## src/rtl/conf_add_budget_seq_if.sv

```systemverilog
// Operand-pair stream into conf_add_budget_seq: valid/ready handshake carrying one a/b pair per beat.
interface conf_add_budget_seq_if #(
  parameter int DATA_W = 32
);
  logic              in_valid;
  logic              in_ready;
  logic [DATA_W-1:0] in_a;
  logic [DATA_W-1:0] in_b;

  modport master (output in_valid, in_a, in_b, input in_ready);
  modport slave  (input in_valid, in_a, in_b, output in_ready);
endinterface

```

## src/rtl/conf_add_budget_seq.sv

```systemverilog
// Job sequencer around a combinational accurate/approximate adder: spends an approximate budget first,
// then goes accurate, and accumulates the job sum. Define CONF_ADD_SEQ_SAT_EN for a saturating accumulator plus sat_flag.
module conf_add_budget_seq #(
  parameter int DATA_W = 32,
  parameter int CNT_W  = 16,
  parameter int ACC_W  = 48
) (
  input  logic                 clk,
  input  logic                 rst,
  input  logic                 start,
  input  logic [CNT_W-1:0]     len,
  input  logic [CNT_W-1:0]     apx_budget,
  input  logic                 force_acc,
  conf_add_budget_seq_if.slave in_bus,
  output logic [DATA_W-1:0]    add_a,
  output logic [DATA_W-1:0]    add_b,
  output logic                 add_acc_sel,
  input  logic [DATA_W:0]      add_d,
  output logic                 busy,
  output logic                 res_valid,
  output logic [ACC_W-1:0]     res_sum,
  output logic [CNT_W-1:0]     apx_used
`ifdef CONF_ADD_SEQ_SAT_EN
  ,
  output logic                 sat_flag
`endif
);

  typedef enum logic [1:0] {IDLE, RUN, DONE} state_t;

  state_t           state;
  logic [CNT_W-1:0] len_q;
  logic [CNT_W-1:0] budget_q;
  logic [CNT_W-1:0] issued;
  logic             s1_vld;

  logic             hs;
  logic             sel_next;
  logic [ACC_W-1:0] add_ext;
  logic [ACC_W-1:0] sum_next;

  assign in_bus.in_ready = (state == RUN) && (issued < len_q);
  assign hs              = in_bus.in_valid && in_bus.in_ready;
  assign busy            = (state != IDLE);

  // Once the budget is spent every op goes accurate; forced ops never consume budget.
  assign sel_next = force_acc || (apx_used >= budget_q);
  assign add_ext  = ACC_W'(add_d);

`ifdef CONF_ADD_SEQ_SAT_EN
  logic [ACC_W:0] sum_wide;
  logic           sat_hit;
  assign sum_wide = {1'b0, res_sum} + {1'b0, add_ext};
  assign sat_hit  = sum_wide[ACC_W];
  assign sum_next = sat_hit ? {ACC_W{1'b1}} : sum_wide[ACC_W-1:0];
`else
  assign sum_next = res_sum + add_ext;
`endif

  always_ff @(posedge clk or posedge rst) begin
    if (rst) begin
      state       <= IDLE;
      len_q       <= '0;
      budget_q    <= '0;
      issued      <= '0;
      s1_vld      <= 1'b0;
      add_a       <= '0;
      add_b       <= '0;
      add_acc_sel <= 1'b0;
      res_valid   <= 1'b0;
      res_sum     <= '0;
      apx_used    <= '0;
`ifdef CONF_ADD_SEQ_SAT_EN
      sat_flag    <= 1'b0;
`endif
    end else begin
      res_valid <= 1'b0;
      s1_vld    <= 1'b0;

      // Stage 2: the adder output for last cycle's operands is folded in here.
      if (s1_vld) begin
        res_sum <= sum_next;
`ifdef CONF_ADD_SEQ_SAT_EN
        if (sat_hit) sat_flag <= 1'b1;
`endif
      end

      case (state)
        IDLE: begin
          if (start) begin
            len_q    <= len;
            budget_q <= apx_budget;
            res_sum  <= '0;
            apx_used <= '0;
            issued   <= '0;
            s1_vld   <= 1'b0;
`ifdef CONF_ADD_SEQ_SAT_EN
            sat_flag <= 1'b0;
`endif
            if (len == '0) begin
              state     <= DONE;
              res_valid <= 1'b1;
            end else begin
              state <= RUN;
            end
          end
        end

        RUN: begin
          if (hs) begin
            add_a       <= in_bus.in_a;
            add_b       <= in_bus.in_b;
            add_acc_sel <= sel_next;
            if (!sel_next) apx_used <= apx_used + 1'b1;
            issued      <= issued + 1'b1;
            s1_vld      <= 1'b1;
          end
          // Last op is accumulating on this edge, so the sum is final right after it.
          if (s1_vld && (issued == len_q)) begin
            state     <= DONE;
            res_valid <= 1'b1;
          end
        end

        DONE:    state <= IDLE;
        default: state <= IDLE;
      endcase
    end
  end

endmodule

```

## src/flat_wrapper.sv

```systemverilog
// flat-port wrapper written by rule: the top's interface ports become plain ports
module conf_add_budget_seq_flat 
#(
  parameter int DATA_W = 32,
  parameter int CNT_W  = 16,
  parameter int ACC_W  = 48
)
  (clk, rst, start, len, apx_budget, force_acc, add_a, add_b, add_acc_sel, add_d, busy, res_valid, res_sum, apx_used, in_bus_in_valid, in_bus_in_a, in_bus_in_b, in_bus_in_ready);
  conf_add_budget_seq_if #(.DATA_W(DATA_W)) in_bus_i ();
  input  logic clk;
  input  logic rst;
  input  logic start;
  input  logic [CNT_W-1:0] len;
  input  logic [CNT_W-1:0] apx_budget;
  input  logic force_acc;
  output logic [DATA_W-1:0] add_a;
  output logic [DATA_W-1:0] add_b;
  output logic add_acc_sel;
  input  logic [DATA_W:0] add_d;
  output logic busy;
  output logic res_valid;
  output logic [ACC_W-1:0] res_sum;
  output logic [CNT_W-1:0] apx_used;
  input wire logic [$bits(in_bus_i.in_valid)-1:0] in_bus_in_valid;
  input wire logic [$bits(in_bus_i.in_a)-1:0] in_bus_in_a;
  input wire logic [$bits(in_bus_i.in_b)-1:0] in_bus_in_b;
  output wire logic [$bits(in_bus_i.in_ready)-1:0] in_bus_in_ready;
  assign in_bus_i.in_valid = in_bus_in_valid;
  assign in_bus_i.in_a = in_bus_in_a;
  assign in_bus_i.in_b = in_bus_in_b;
  assign in_bus_in_ready = in_bus_i.in_ready;
  conf_add_budget_seq #(.DATA_W(DATA_W), .CNT_W(CNT_W), .ACC_W(ACC_W)) u_core (.clk(clk), .rst(rst), .start(start), .len(len), .apx_budget(apx_budget), .force_acc(force_acc), .in_bus(in_bus_i), .add_a(add_a), .add_b(add_b), .add_acc_sel(add_acc_sel), .add_d(add_d), .busy(busy), .res_valid(res_valid), .res_sum(res_sum), .apx_used(apx_used));
endmodule
```

## config.mk

```make
export PLATFORM = asap7
export DESIGN_NAME = conf_add_budget_seq_flat
export DESIGN_NICKNAME = d
export VERILOG_FILES = /design/src/rtl/conf_add_budget_seq_if.sv /design/src/rtl/conf_add_budget_seq.sv /design/src/flat_wrapper.sv
export SDC_FILE = /design/constraint.sdc
export NUM_CORES = 1
export LEC_CHECK = 0
export ABC_AREA = 0
export BUFFER_PORTS_ARGS = -buffer_cell BUFx2_ASAP7_75t_R
export CORE_UTILIZATION = 58
export CORNER = TC
export CTS_BUF_LIST = BUFx8_ASAP7_75t_R
export CTS_CLUSTER_SIZE = 24
export DETAILED_ROUTE_END_ITERATION = 8
export HOLD_SLACK_MARGIN = 8.0
export PLACE_DENSITY = 0.95
export REMOVE_ABC_BUFFERS = 1
export SETUP_SLACK_MARGIN = 2.0
export SYNTH_ARGS = -nofsm -noshare
export SYNTH_HDL_FRONTEND = slang
export SYNTH_SLANG_ARGS = --single-unit
```

## constraint.sdc

```tcl
# times in ps, capacitances in fF
create_clock -name clk -period 540 [get_ports clk]
set_input_delay 0 -clock clk [delete_from_list [all_inputs] [get_ports clk]]
set_output_delay 0 -clock clk [all_outputs]
set_load 5 [all_outputs]
```

# Yosys cells after proc, flatten, opt, wreduce, memory -nomap -nowiden
# Cells that the tools add are included.
# op_classes
order_cmp	2
add_sub_neg	3
n_reduce_logical	13
muxes	19
n_eq_ne	6
# op_table
operator	n
48-bit 2-to-1 mux	3
16-bit 2-to-1 mux	4
16-bit one-hot mux with 2 select lines	2
48-bit by 33-bit adder with 48-bit output	1
16-bit by 1-bit adder with 16-bit output (second input constant)	2
16-bit == test	1
16-bit >= comparator	1
16-bit zero test	1
16-bit less-than comparator	1
2-bit 2-to-1 mux	3
2-bit != test (second input constant)	3
2-bit AND reduction	3
1-bit 2-to-1 mux	5
2-bit one-hot mux with 2 select lines	1
4-bit AND reduction	1
2-bit nonzero test	2
1-bit logical AND	3
3-bit AND reduction	1
2-bit by 1-bit == test with 1-bit output (second input constant)	1
2-bit zero test	1
2-bit by 1-bit != test with 1-bit output (second input constant)	1
1-bit one-hot mux with 2 select lines	1
1-bit logical OR	1
# word_totals
in_bits	134
out_inout_bits	132
wordCells	54
ff_bits	181

# Longest topological paths before layout
# Gate-level depths: netlist of the first run.
# logic_depth
ltp_word	5
depth_mapped	11
mapped_depth_nobuf	11

# Worst setup path before layout of the first run
# OpenSTA, ideal clock, no wires.
# synth_path
path_type	flip-flop to flip-flop
start	reg u_core.len_q[14]
end	reg u_core.issued[15]
synth_period_minus_slack_ps	444.6
n_path_buf	1
stages_incl_launch_ff	11
slack_ps	95.4
arrival_ps	417.4
t_required_ps	512.8
setup_ps	27.2
cell_sequence	DFFASRHQNx1 -> XNOR2x1 -> OA211x2 -> OA211x2 -> OA211x2 -> AO21x1 -> BUFx3 -> AO21x2 -> OR5x1 -> OR4x1 -> AOI21x1
# synth_between
elab_chain_cells	5
# synth_rtl
element	line_no	rtl
from (decl)	conf_add_budget_seq.sv:32	logic [CNT_W-1:0] len_q;
from (signal assigned)	conf_add_budget_seq.sv:91	len_q <= len;
16-bit less-than comparator	conf_add_budget_seq.sv:42	assign in_bus.in_ready = (state == RUN) && (issued < len_q);
1-bit logical AND	conf_add_budget_seq.sv:42	
1-bit logical AND	conf_add_budget_seq.sv:43	assign hs = in_bus.in_valid && in_bus.in_ready;
2-bit by 1-bit != test with 1-bit output (no line)	-	
3-bit AND reduction (no line)	-	
to (signal assigned)	conf_add_budget_seq.sv:115	issued <= issued + 1'b1;
to (decl)	conf_add_budget_seq.sv:34	logic [CNT_W-1:0] issued;
# Every way passes these cells.
# A chain may end at the register's enable or synchronous reset.

# Final worst setup path of the first run
# Ends and elaborated chain as after synthesis.

==> impl_metrics.env, run 1 <==
export IMPL_worst_pin_slew_ps=256
export IMPL_syn2layout_area_growth_pct=33.7
export IMPL_post_place_ws_ps=58.6
export IMPL_slew_viol_final=0
export IMPL_p_total_uw=2130
export IMPL_clock_latency_ps=68
export IMPL_drtIter0Drc=370
export IMPL_crit_type="flip-flop to flip-flop"
export IMPL_swShare=0.440
export IMPL_antenna_cells=0
export IMPL_crit_top_cell="OA211x2"
export IMPL_p_comb_frac=0.577
export IMPL_clk_pin_slew_ps=21
export IMPL_io_buffers=265
export IMPL_place_inst=1864
export IMPL_gp_congestion=0.586
export IMPL_fin_ws_ps=52.1
export IMPL_cts_tree="built"
export IMPL_dr_total_vias=17064
export IMPL_cp_end_kind="flip-flop"
export IMPL_synth_top_cell_area_share=0.380
export IMPL_syn_inst=1330
export IMPL_slew_headroom=0.201
export IMPL_first_global_vias=15733
export IMPL_avgSynthCellArea_sq_um=0.136
export IMPL_multi_input_area_sq_um=100
export IMPL_fin_util=0.782
export IMPL_htreeDepth=4
export IMPL_first_pass_iters=4
export IMPL_r2r_start="u_core.len_q[14]"
export IMPL_synth_top_cells_by_area="DFFASRHQNx1, OA21x2, XNOR2x2"
export IMPL_power_share_clock=0.144
export IMPL_synth_seq_cells=181
export IMPL_ys_types=42
export IMPL_worst_r2r_endpoint="u_core.issued[15]"
export IMPL_cts_sinks=181
export IMPL_dr_wl_m3_mm=2.73
export IMPL_seq_power_share=0.279
export IMPL_crit_path_start_kind="flip-flop"
export IMPL_min_period_ps=488
export IMPL_coreArea_sq_um=309
export IMPL_final_seq_area_sq_um=68.6
export IMPL_grt_pass1_wl_mm=8.23
export IMPL_dieArea_sq_um=386
export IMPL_status="finished clean"
export IMPL_crit_arrival_ps=534
export IMPL_setup_violations=0
export IMPL_fillCellCount=1145
export IMPL_final_area_sq_um=242
export IMPL_clockRootBuffer="BUFx8"
export IMPL_grt_max_degree=85
export IMPL_grt_setup_unrepaired="false"
export IMPL_wl_m4_um=835
export IMPL_routedWlPerCell_um=2.35
export IMPL_p_int_uw=1190
export IMPL_final_common_cell="BUFx2"
export IMPL_path_cells="XNOR2x1 > OA211x2 > OA211x2 > OA211x2 > AO21x2 > AO21x2 > OR5x1 > OR4x1 > AOI21x1"
export IMPL_min_period_over_period=0.904
export IMPL_hold_depth=5
export IMPL_via_per_inst=7.53
export IMPL_finClkSkew_ps=6.34
export IMPL_start_util=0.585
export IMPL_yosysTopAreaCell="DFFASRHQNx1"
export IMPL_grt_usage=0.165
export IMPL_clock_path_buffers=2
export IMPL_grt_ovfl_total=0
export IMPL_fmax_ghz=2.05
export IMPL_synth_yosys_seq_area_share=0.380
export IMPL_cts_buffers_inserted=17
export IMPL_leakage_uw=0.180
export IMPL_place_area_sq_um=209
export IMPL_cp_required_ps=586
export IMPL_r2r_setup_slack_ps=52
export IMPL_synthesis_area_sq_um=181
export IMPL_r2r_cells=9
export IMPL_layout_cells_non_filler=2266
export IMPL_ir_drop_v=0.00380
export IMPL_pin_count=266
export IMPL_hold_end="u_core.res_sum[27]"
export IMPL_hold_path_class="input pin to flip-flop"
export IMPL_die_h_um=19.7
export IMPL_maxCapViolCount=0
export IMPL_min_from="add_d[27]"
export IMPL_dp_final_hpwl_mm=3.13
export IMPL_cpMaxStageDelayCell="DFFASRHQNx1"
export IMPL_cp_num_buf_inv=0
export IMPL_finalHoldViolations=0
export IMPL_mostFrequentLayoutCells="BUFx2, DFFASRHQNx1, TIEHIx1, INVx1, OA21x2"
export IMPL_rows=65
export IMPL_switchingPower_uw=940
export IMPL_wl_m2_mm=1.57
export IMPL_synth_warnings=1
export IMPL_final_layout_size_suffix_gt1_frac=0.527
export IMPL_p_per_area_nw_per_um2=8840
export IMPL_drc=0
export IMPL_finalNetCount=2258
export IMPL_crit_family="compound AO/OA/AOI/OAI gates"
export IMPL_wl_mm=5.32
export IMPL_max_stage_delay_ps=80
export IMPL_antenna_left=0
export IMPL_cts_setup_buffers=0
export IMPL_crit_fanout=19
export IMPL_die_x_um=19.7
==> worst reg2reg max path: cells and delay by family, from the launching register on <==
family / cells / stage delay [ps]
compound gates: 6 / 247
xor+xnor: 1 / 30
flops: 1 / 80
simple gates: 2 / 110
==> kinds of logic (layout without fill, tap and decap cells) <==
kind of cell    count (synthesis)  count (layout)  share of synthesized area
simple gates                  456             456                      0.230
fa+ha+maj                      14              14                     0.0106
buf+inv                       233             859                     0.0649
other cells                     1             181                   0.000242
xor+xnor                       78              78                     0.0694
compound gates                367             367                      0.246
flops                         181             181                      0.380
==> cell type report <==
cell class | count | area share
clock buffer | 18 | 0.0130
clock inverter | 14 | 0.0103
inverter | 182 | 0.0332
multi-input combinational | 915 | 0.415
sequential | 181 | 0.284
tap | 130 | 0.0157
tie | 181 | 0.0328
timing repair buffer | 645 | 0.196
==> layer usage <==
| metal | GRT usage | share of wire |
|---|---|---|
| M5 | 0.0406 | 0.035 |
| M7 | 0 | 0 |
| M3 | 0.354 | 0.51 |
| M4 | 0.0515 | 0.16 |
| M2 | 0.356 | 0.29 |
| M6 | 0 | 0.0011 |
==> registers in the layout, indices dropped and copies added (netlist names) <==
| register | cells |
|---|---|
| u_core.issued | 16 |
| u_core.budget_q | 16 |
| u_core.res_sum | 48 |
| u_core.add_a | 32 |
| u_core.add_b | 32 |
| u_core.apx_used | 16 |
| u_core.state | 2 |
| u_core.res_valid | 1 |
| u_core.add_acc_sel | 1 |
| u_core.len_q | 16 |
| u_core.s1_vld | 1 |
==> worst max path at each step <==
stage	start	cells after the start	to	slack [ps]
detailed placement	u_core.len_q[14]	9	u_core.issued[15]	59
CTS	u_core.len_q[14]	9	u_core.issued[15]	58
global route	u_core.len_q[15]	9	u_core.issued[15]	46
global placement	u_core.len_q[14]	9	u_core.issued[15]	65
floorplan	u_core.len_q[14]	8	u_core.issued[1]	-187
finish	u_core.len_q[14]	9	u_core.issued[15]	52
==> cells in the mapped netlist <==
library cell	n
AOI221x1	4
AND2x2	76
NOR2x1	24
OA31x2	10
OAI22x1	4
AO32x1	9
OAI21x1	41
AOI22x1	5
AOI211x1	12
DFFASRHQNx1	181
AO211x2	7
XNOR2x1	2
FAx1	1
OR2x2	103
TIEHIx1	1
OR3x1	61
OA21x2	115
XOR2x2	9
OR4x1	19
AO222x2	2
BUFx2	49
AOI21x1	16
AO22x1	22
NAND3x1	4
INVx1	182
XNOR2x2	67
AND4x1	19
OR5x1	13
BUFx3	1
AND5x1	5
AO221x1	14
BUFx4	1
AO21x1	62
AO31x2	7
AND3x1	66
NAND2x1	63
OA222x2	3
OA211x2	30
NOR3x1	3
AO21x2	1
OA22x2	3
MAJx2	13
==> metrics by stage <==
stage	hold WS [ps]	TNS, ps
floorplan	10.7	-12158
global placement	27.2	0
detailed placement	27.4	0
CTS	8.13	0
global route	8.55	0
finish	11.1	0
==> power by group through the flow <==
stage / combinational (uW) / sequential [uW] / clock [uW]
3_5_place_dp: 1140 / 597 / 0
5_1_grt: 1270 / 601 / 319
6_report: 1230 / 595 / 308
4_1_cts: 1200 / 589 / 305
3_3_place_gp: 1120 / 594 / 0
2_1_floorplan: 940 / 590 / 0
==> repair_timing <==
action	in CTS	in global routing
resized for setup	0	0
endpoints found under the hold margin	210	1
hold buffers	369	1
Note: power is estimated with default switching activity, not from simulation.
==> run 2, diff against run 1 <==
CORE_ASPECT_RATIO = 0.5   (was unset)
TNS_END_PERCENT = 5   (was unset)
==> run 2 against run 1 <==
  * The run now ends with slew limit unresolved
  * Sequential cell count did not move
  * Clock skew rose by 1.2 ps
  * Core utilization rose by 0.97 points
  * Critical endpoint is now u_core.add_a[6]
==> impl_metrics.env, run 2 (synthesis results as in run 1) <==
export IMPL_worst_pin_slew_ps=357
export IMPL_finalHoldViolations=0
export IMPL_rows=45
export IMPL_drc=0
export IMPL_cts_sinks=181
export IMPL_min_period_over_period=0.867
export IMPL_mostFrequentLayoutCells="BUFx2, DFFASRHQNx1, TIEHIx1, INVx1, OA21x2"
export IMPL_min_period_ps=468
export IMPL_grt_max_degree=143
export IMPL_fmax_ghz=2.14
export IMPL_finalNetCount=2253
export IMPL_clock_path_buffers=2
export IMPL_die_x_um=27.0
export IMPL_io_buffers=265
export IMPL_post_place_ws_ps=77.8
export IMPL_grt_setup_unrepaired="false"
export IMPL_final_area_sq_um=239
export IMPL_crit_arrival_ps=529
export IMPL_crit_type="flip-flop to flip-flop"
export IMPL_dieArea_sq_um=390
export IMPL_clockRootBuffer="BUFx8"
export IMPL_cp_required_ps=600
export IMPL_final_layout_size_suffix_gt1_frac=0.526
export IMPL_antenna_cells=0
export IMPL_holdWs_ps=7.91
export IMPL_die_h_um=14.5
export IMPL_gp_congestion=0.589
export IMPL_first_global_vias=15478
export IMPL_p_per_area_nw_per_um2=8850
export IMPL_final_common_cell="BUFx2"
export IMPL_fin_ws_ps=71.7
export IMPL_status="finished, violations left"
export IMPL_crit_path_start_kind="flip-flop"
export IMPL_crit_fanout=64
export IMPL_cp_end_kind="flip-flop"
export IMPL_wl_mm=5.25
export IMPL_leakage_uw=0.179
export IMPL_htreeDepth=4
export IMPL_start_util=0.597
export IMPL_finClkSkew_ps=7.55
export IMPL_first_pass_iters=4
export IMPL_drtIter0Drc=455
export IMPL_setup_violations=0
export IMPL_grt_ovfl_total=0
export IMPL_regMostFlops="u_core.res_sum"
export IMPL_clk_pin_slew_ps=22
export IMPL_cts_tree="built"
export IMPL_grt_pass1_wl_mm=8.08
export IMPL_hold_path_class="input pin to async pin"
export IMPL_dp_final_hpwl_mm=3.11
export IMPL_coreArea_sq_um=302
export IMPL_place_area_sq_um=208
export IMPL_slew_headroom=-0.115
export IMPL_dr_total_vias=16783
export IMPL_violations="slew limit"
export IMPL_syn2layout_area_growth_pct=32.5
export IMPL_fin_util=0.792
export IMPL_top_regs="u_core.res_sum: 48 flops, u_core.add_a: 32 flops, u_core.add_b: 32 flops"
export IMPL_maxCapViolCount=0
export IMPL_pin_count=266
export IMPL_clock_latency_ps=69
export IMPL_layout_cells_non_filler=2220
export IMPL_slew_viol_final=41
export IMPL_grt_usage=0.161
export IMPL_routedWlPerCell_um=2.37
export IMPL_largest_reg_flops=48
export IMPL_via_per_inst=7.56
export IMPL_ir_drop_v=0.00324
export IMPL_place_inst=1823
export IMPL_antenna_left=0
export IMPL_cts_buffers_inserted=17
==> run 2: final cells by class <==
cell class,instances,area [sq um]
clock buffers,18,3.15
clock inverters,13,1.97
fillers,1195,63.0
inverters,182,8.02
multi-input cells,915,100
flip-flops and latches,181,68.6
well taps,90,2.62
tie cells,181,7.92
repair buffers,640,46.8
==> run 2: worst max-delay path, cell delays in order (launching register included) <==
cell,delay (ps)
DFFASRHQNx1,81
XNOR2x1,30
OA211x2,39
OA211x2,44
OA211x2,42
AO21x2,42
BUFx3,63
OR2x2,51
BUFx2,20
OA21x2,17
==> run 2: path summary, 6_finish.rpt <==
check,startpoint,to,slack [ps],cells after the start
setup / recovery,u_core.len_q[14],u_core.add_a[6],72,9
hold / removal,rst,u_core.len_q[11],8,5
setup reg to reg,u_core.len_q[14],u_core.add_a[6],72,9
hold reg to reg,u_core.apx_used[12],u_core.apx_used[12],63,1
max in group asynchronous,rst,u_core.res_sum[22],410,5
min in group clk,add_d[18],u_core.res_sum[18],11,5
==> run 2: layer usage <==
layer | vias to the layer above | wire (um) | part of all wire | track usage
M3 | 1583 | 2820 | 0.54 | 0.366
M1 | 5971 | - | - | -
M7 | - | 0 | 0 | 0
M4 | 337 | 578 | 0.11 | 0.0310
M5 | 6 | 372 | 0.071 | 0.0696
M6 | 2 | 0 | 0 | 0
M2 | 8884 | 1480 | 0.28 | 0.315
==> run 2: power by group <==
group | switching (uW) | leakage, uW | total (uW) | internal, uW
Clock | 168 | 0.00610 | 297 | 129
Sequential | 112 | 0.0317 | 595 | 483
Combinational | 647 | 0.141 | 1230 | 579
Total | 927 | 0.179 | 2120 | 1190
==> run 2: what timing repair did <==
item / 4_1_cts / 5_1_grt
setup buffers: 0 / 0
hold buffers: 366 / 0
resized for setup: 0 / 0
endpoints found under the hold margin: 166 / 0
==> run 2: metrics by stage <==
step           total power (uW)  setup TNS (ps)
2_1_floorplan              1530          -12158
3_3_place_gp               1720               0
3_5_place_dp               1730               0
4_1_cts                    2090               0
5_1_grt                    2180               0
6_report                   2120               0
==> run 3, diff against run 2 <==
CORE_UTILIZATION = 44   (was 58)
PLACE_DENSITY = 0.78   (was 0.95)
==> run 3 against run 2 <==
  * The run now ends clean
  * Count of clock-buffer cells in the layout down 1
  * Wire length decreased by 9.7%
  * Critical path type unchanged
  * Hold slack better by 3.7 ps
  * Combinational power barely moved
  * First-iteration DRC count is 23% lower
  * Sequential share of layout area is 0.43 points lower
  * Cell count up 2.3%
==> impl_metrics.env, run 3 (synthesis results as in run 1) <==
export IMPL_rows=52
export IMPL_coreArea_sq_um=402
export IMPL_p_int_uw=1190
export IMPL_antenna_left=0
export IMPL_final_layout_size_suffix_gt1_frac=0.528
export IMPL_place_area_sq_um=209
export IMPL_ir_drop_v=0.00298
export IMPL_drc=0
export IMPL_syn2layout_area_growth_pct=34.5
export IMPL_dr_total_vias=15997
export IMPL_cts_buffers_inserted=17
export IMPL_min_period_ps=476
export IMPL_cpMaxStageDelayCell="DFFASRHQNx1"
export IMPL_fin_util=0.605
export IMPL_leakage_uw=0.180
export IMPL_grt_setup_unrepaired="false"
export IMPL_max_stage_delay_ps=82
export IMPL_power_share_clock=0.150
export IMPL_start_util=0.450
export IMPL_finalSetupTns_ps=0
export IMPL_grt_ovfl_total=0
export IMPL_r2r_start="u_core.len_q[14]"
export IMPL_crit_fanout=15
export IMPL_grt_pass1_wl_mm=7.41
export IMPL_finalHoldViolations=0
export IMPL_htreeDepth=4
export IMPL_swShare=0.437
export IMPL_p_per_area_nw_per_um2=8730
export IMPL_dp_final_hpwl_mm=3.13
export IMPL_p_comb_frac=0.572
export IMPL_first_pass_iters=4
export IMPL_io_buffers=265
export IMPL_final_area_sq_um=243
export IMPL_gp_congestion=0.580
export IMPL_cts_setup_buffers=0
export IMPL_top_layer="M7"
export IMPL_min_from="len[12]"
export IMPL_clock_latency_ps=69
export IMPL_clk_pin_slew_ps=22
export IMPL_first_global_vias=15245
export IMPL_wl_mm=4.74
export IMPL_worst_pin_slew_ps=208
export IMPL_dieArea_sq_um=501
export IMPL_antenna_cells=0
export IMPL_p_total_uw=2120
export IMPL_setup_violations=0
export IMPL_final_common_cell="BUFx2"
export IMPL_die_h_um=16.3
export IMPL_wl_m2_mm=1.49
export IMPL_grt_max_degree=90
export IMPL_maxCapViolCount=0
export IMPL_grt_usage=0.114
export IMPL_mostFrequentLayoutCells="BUFx2, DFFASRHQNx1, TIEHIx1, INVx1, OA21x2"
export IMPL_finClkSkew_ps=6.82
export IMPL_cts_sinks=181
export IMPL_r2r_setup_slack_ps=64
export IMPL_routedWlPerCell_um=2.09
export IMPL_fmax_ghz=2.10
export IMPL_r2r_cells=9
export IMPL_min_period_over_period=0.882
export IMPL_largest_reg_flops=48
export IMPL_crit_end="u_core.issued[15]"
export IMPL_clock_path_buffers=2
export IMPL_seq_power_share=0.278
export IMPL_cp_required_ps=592
export IMPL_hold_path_class="input pin to flip-flop"
export IMPL_wl_m4_um=411
export IMPL_regMostFlops="u_core.res_sum"
export IMPL_path_cells="XNOR2x1 > OA211x2 > OA211x2 > OA211x2 > AO21x2 > AO21x2 > OR5x1 > OR4x1 > AOI21x1"
export IMPL_slew_headroom=0.351
export IMPL_status="finished clean"
export IMPL_top_regs="u_core.res_sum: 48 flops, u_core.add_a: 32 flops, u_core.add_b: 32 flops"
export IMPL_pin_count=266
export IMPL_slew_viol_final=0
export IMPL_die_x_um=30.7
export IMPL_via_per_inst=7.04
export IMPL_drtIter0Drc=351
export IMPL_crit_arrival_ps=528
export IMPL_worst_r2r_endpoint="u_core.issued[15]"
export IMPL_finalNetCount=2262
export IMPL_crit_path_start="u_core.len_q[14]"
export IMPL_switchingPower_uw=928
export IMPL_cp_end_kind="flip-flop"
export IMPL_clockRootBuffer="BUFx8"
export IMPL_dr_wl_m3_mm=2.59
export IMPL_crit_type="flip-flop to flip-flop"
export IMPL_cts_tree="built"
export IMPL_fillCellCount=1907
export IMPL_crit_path_start_kind="flip-flop"
export IMPL_crit_top_cell="OA211x2"
==> run 3: cell type report <==
cell class                 count  area, sq um  share of cell area
clock inverter                15         3.73              0.0154
inverter                     182         8.02              0.0330
timing repair buffer         649         47.7               0.196
tie                          181         7.92              0.0326
multi-input combinational    915          100               0.413
sequential                   181         68.6               0.282
clock buffer                  17         2.97              0.0122
tap                          131         3.82              0.0157
==> run 3: metrics by stage <==
stage | hold slack (ps) | instances | setup slack (ps)
floorplan | 10.7 | 1459 | -187
global placement | 27.2 | 1866 | 71.1
detailed placement | 27.3 | 1866 | 66.7
CTS | 8.45 | 2269 | 71.0
global route | 8.54 | 2271 | 59.2
finish | 11.6 | 2271 | 63.5
==> run 3: worst max-delay path, delay by kind of cell (launching register included) <==
family | cells | cell delay [ps]
compound gates | 6 | 234
simple gates | 2 | 111
flops | 1 | 82
xor+xnor | 1 | 30
==> run 3: worst min-delay path by stage <==
stage	end	slack [ps]	cells after the start
floorplan	u_core.budget_q[11]	11	1
global placement	u_core.budget_q[2]	27	2
detailed placement	u_core.budget_q[12]	27	2
CTS	u_core.len_q[12]	8	5
global route	u_core.len_q[12]	9	5
finish	u_core.len_q[12]	12	5
==> run 3: per-layer routing <==
| layer | GRT usage | vias up |
|---|---|---|
| M3 | 0.269 | 1057 |
| M6 | 0 | 2 |
| M1 | - | 5990 |
| M7 | 0.000572 | - |
| M2 | 0.224 | 8689 |
| M5 | 0.0354 | 2 |
| M4 | 0.0210 | 257 |
==> run 3: power groups by stage <==
stage / combinational [uW] / sequential (uW) / clock [uW]
2_1_floorplan: 940 / 590 / 0
3_3_place_gp: 1130 / 596 / 0
3_5_place_dp: 1140 / 597 / 0
4_1_cts: 1200 / 588 / 322
5_1_grt: 1260 / 598 / 334
6_report: 1210 / 590 / 319
==> run 3: timing repair <==
item,CTS,global route
hold buffers,371,2
resized for setup,0,0
hold endpoints to repair,211,5
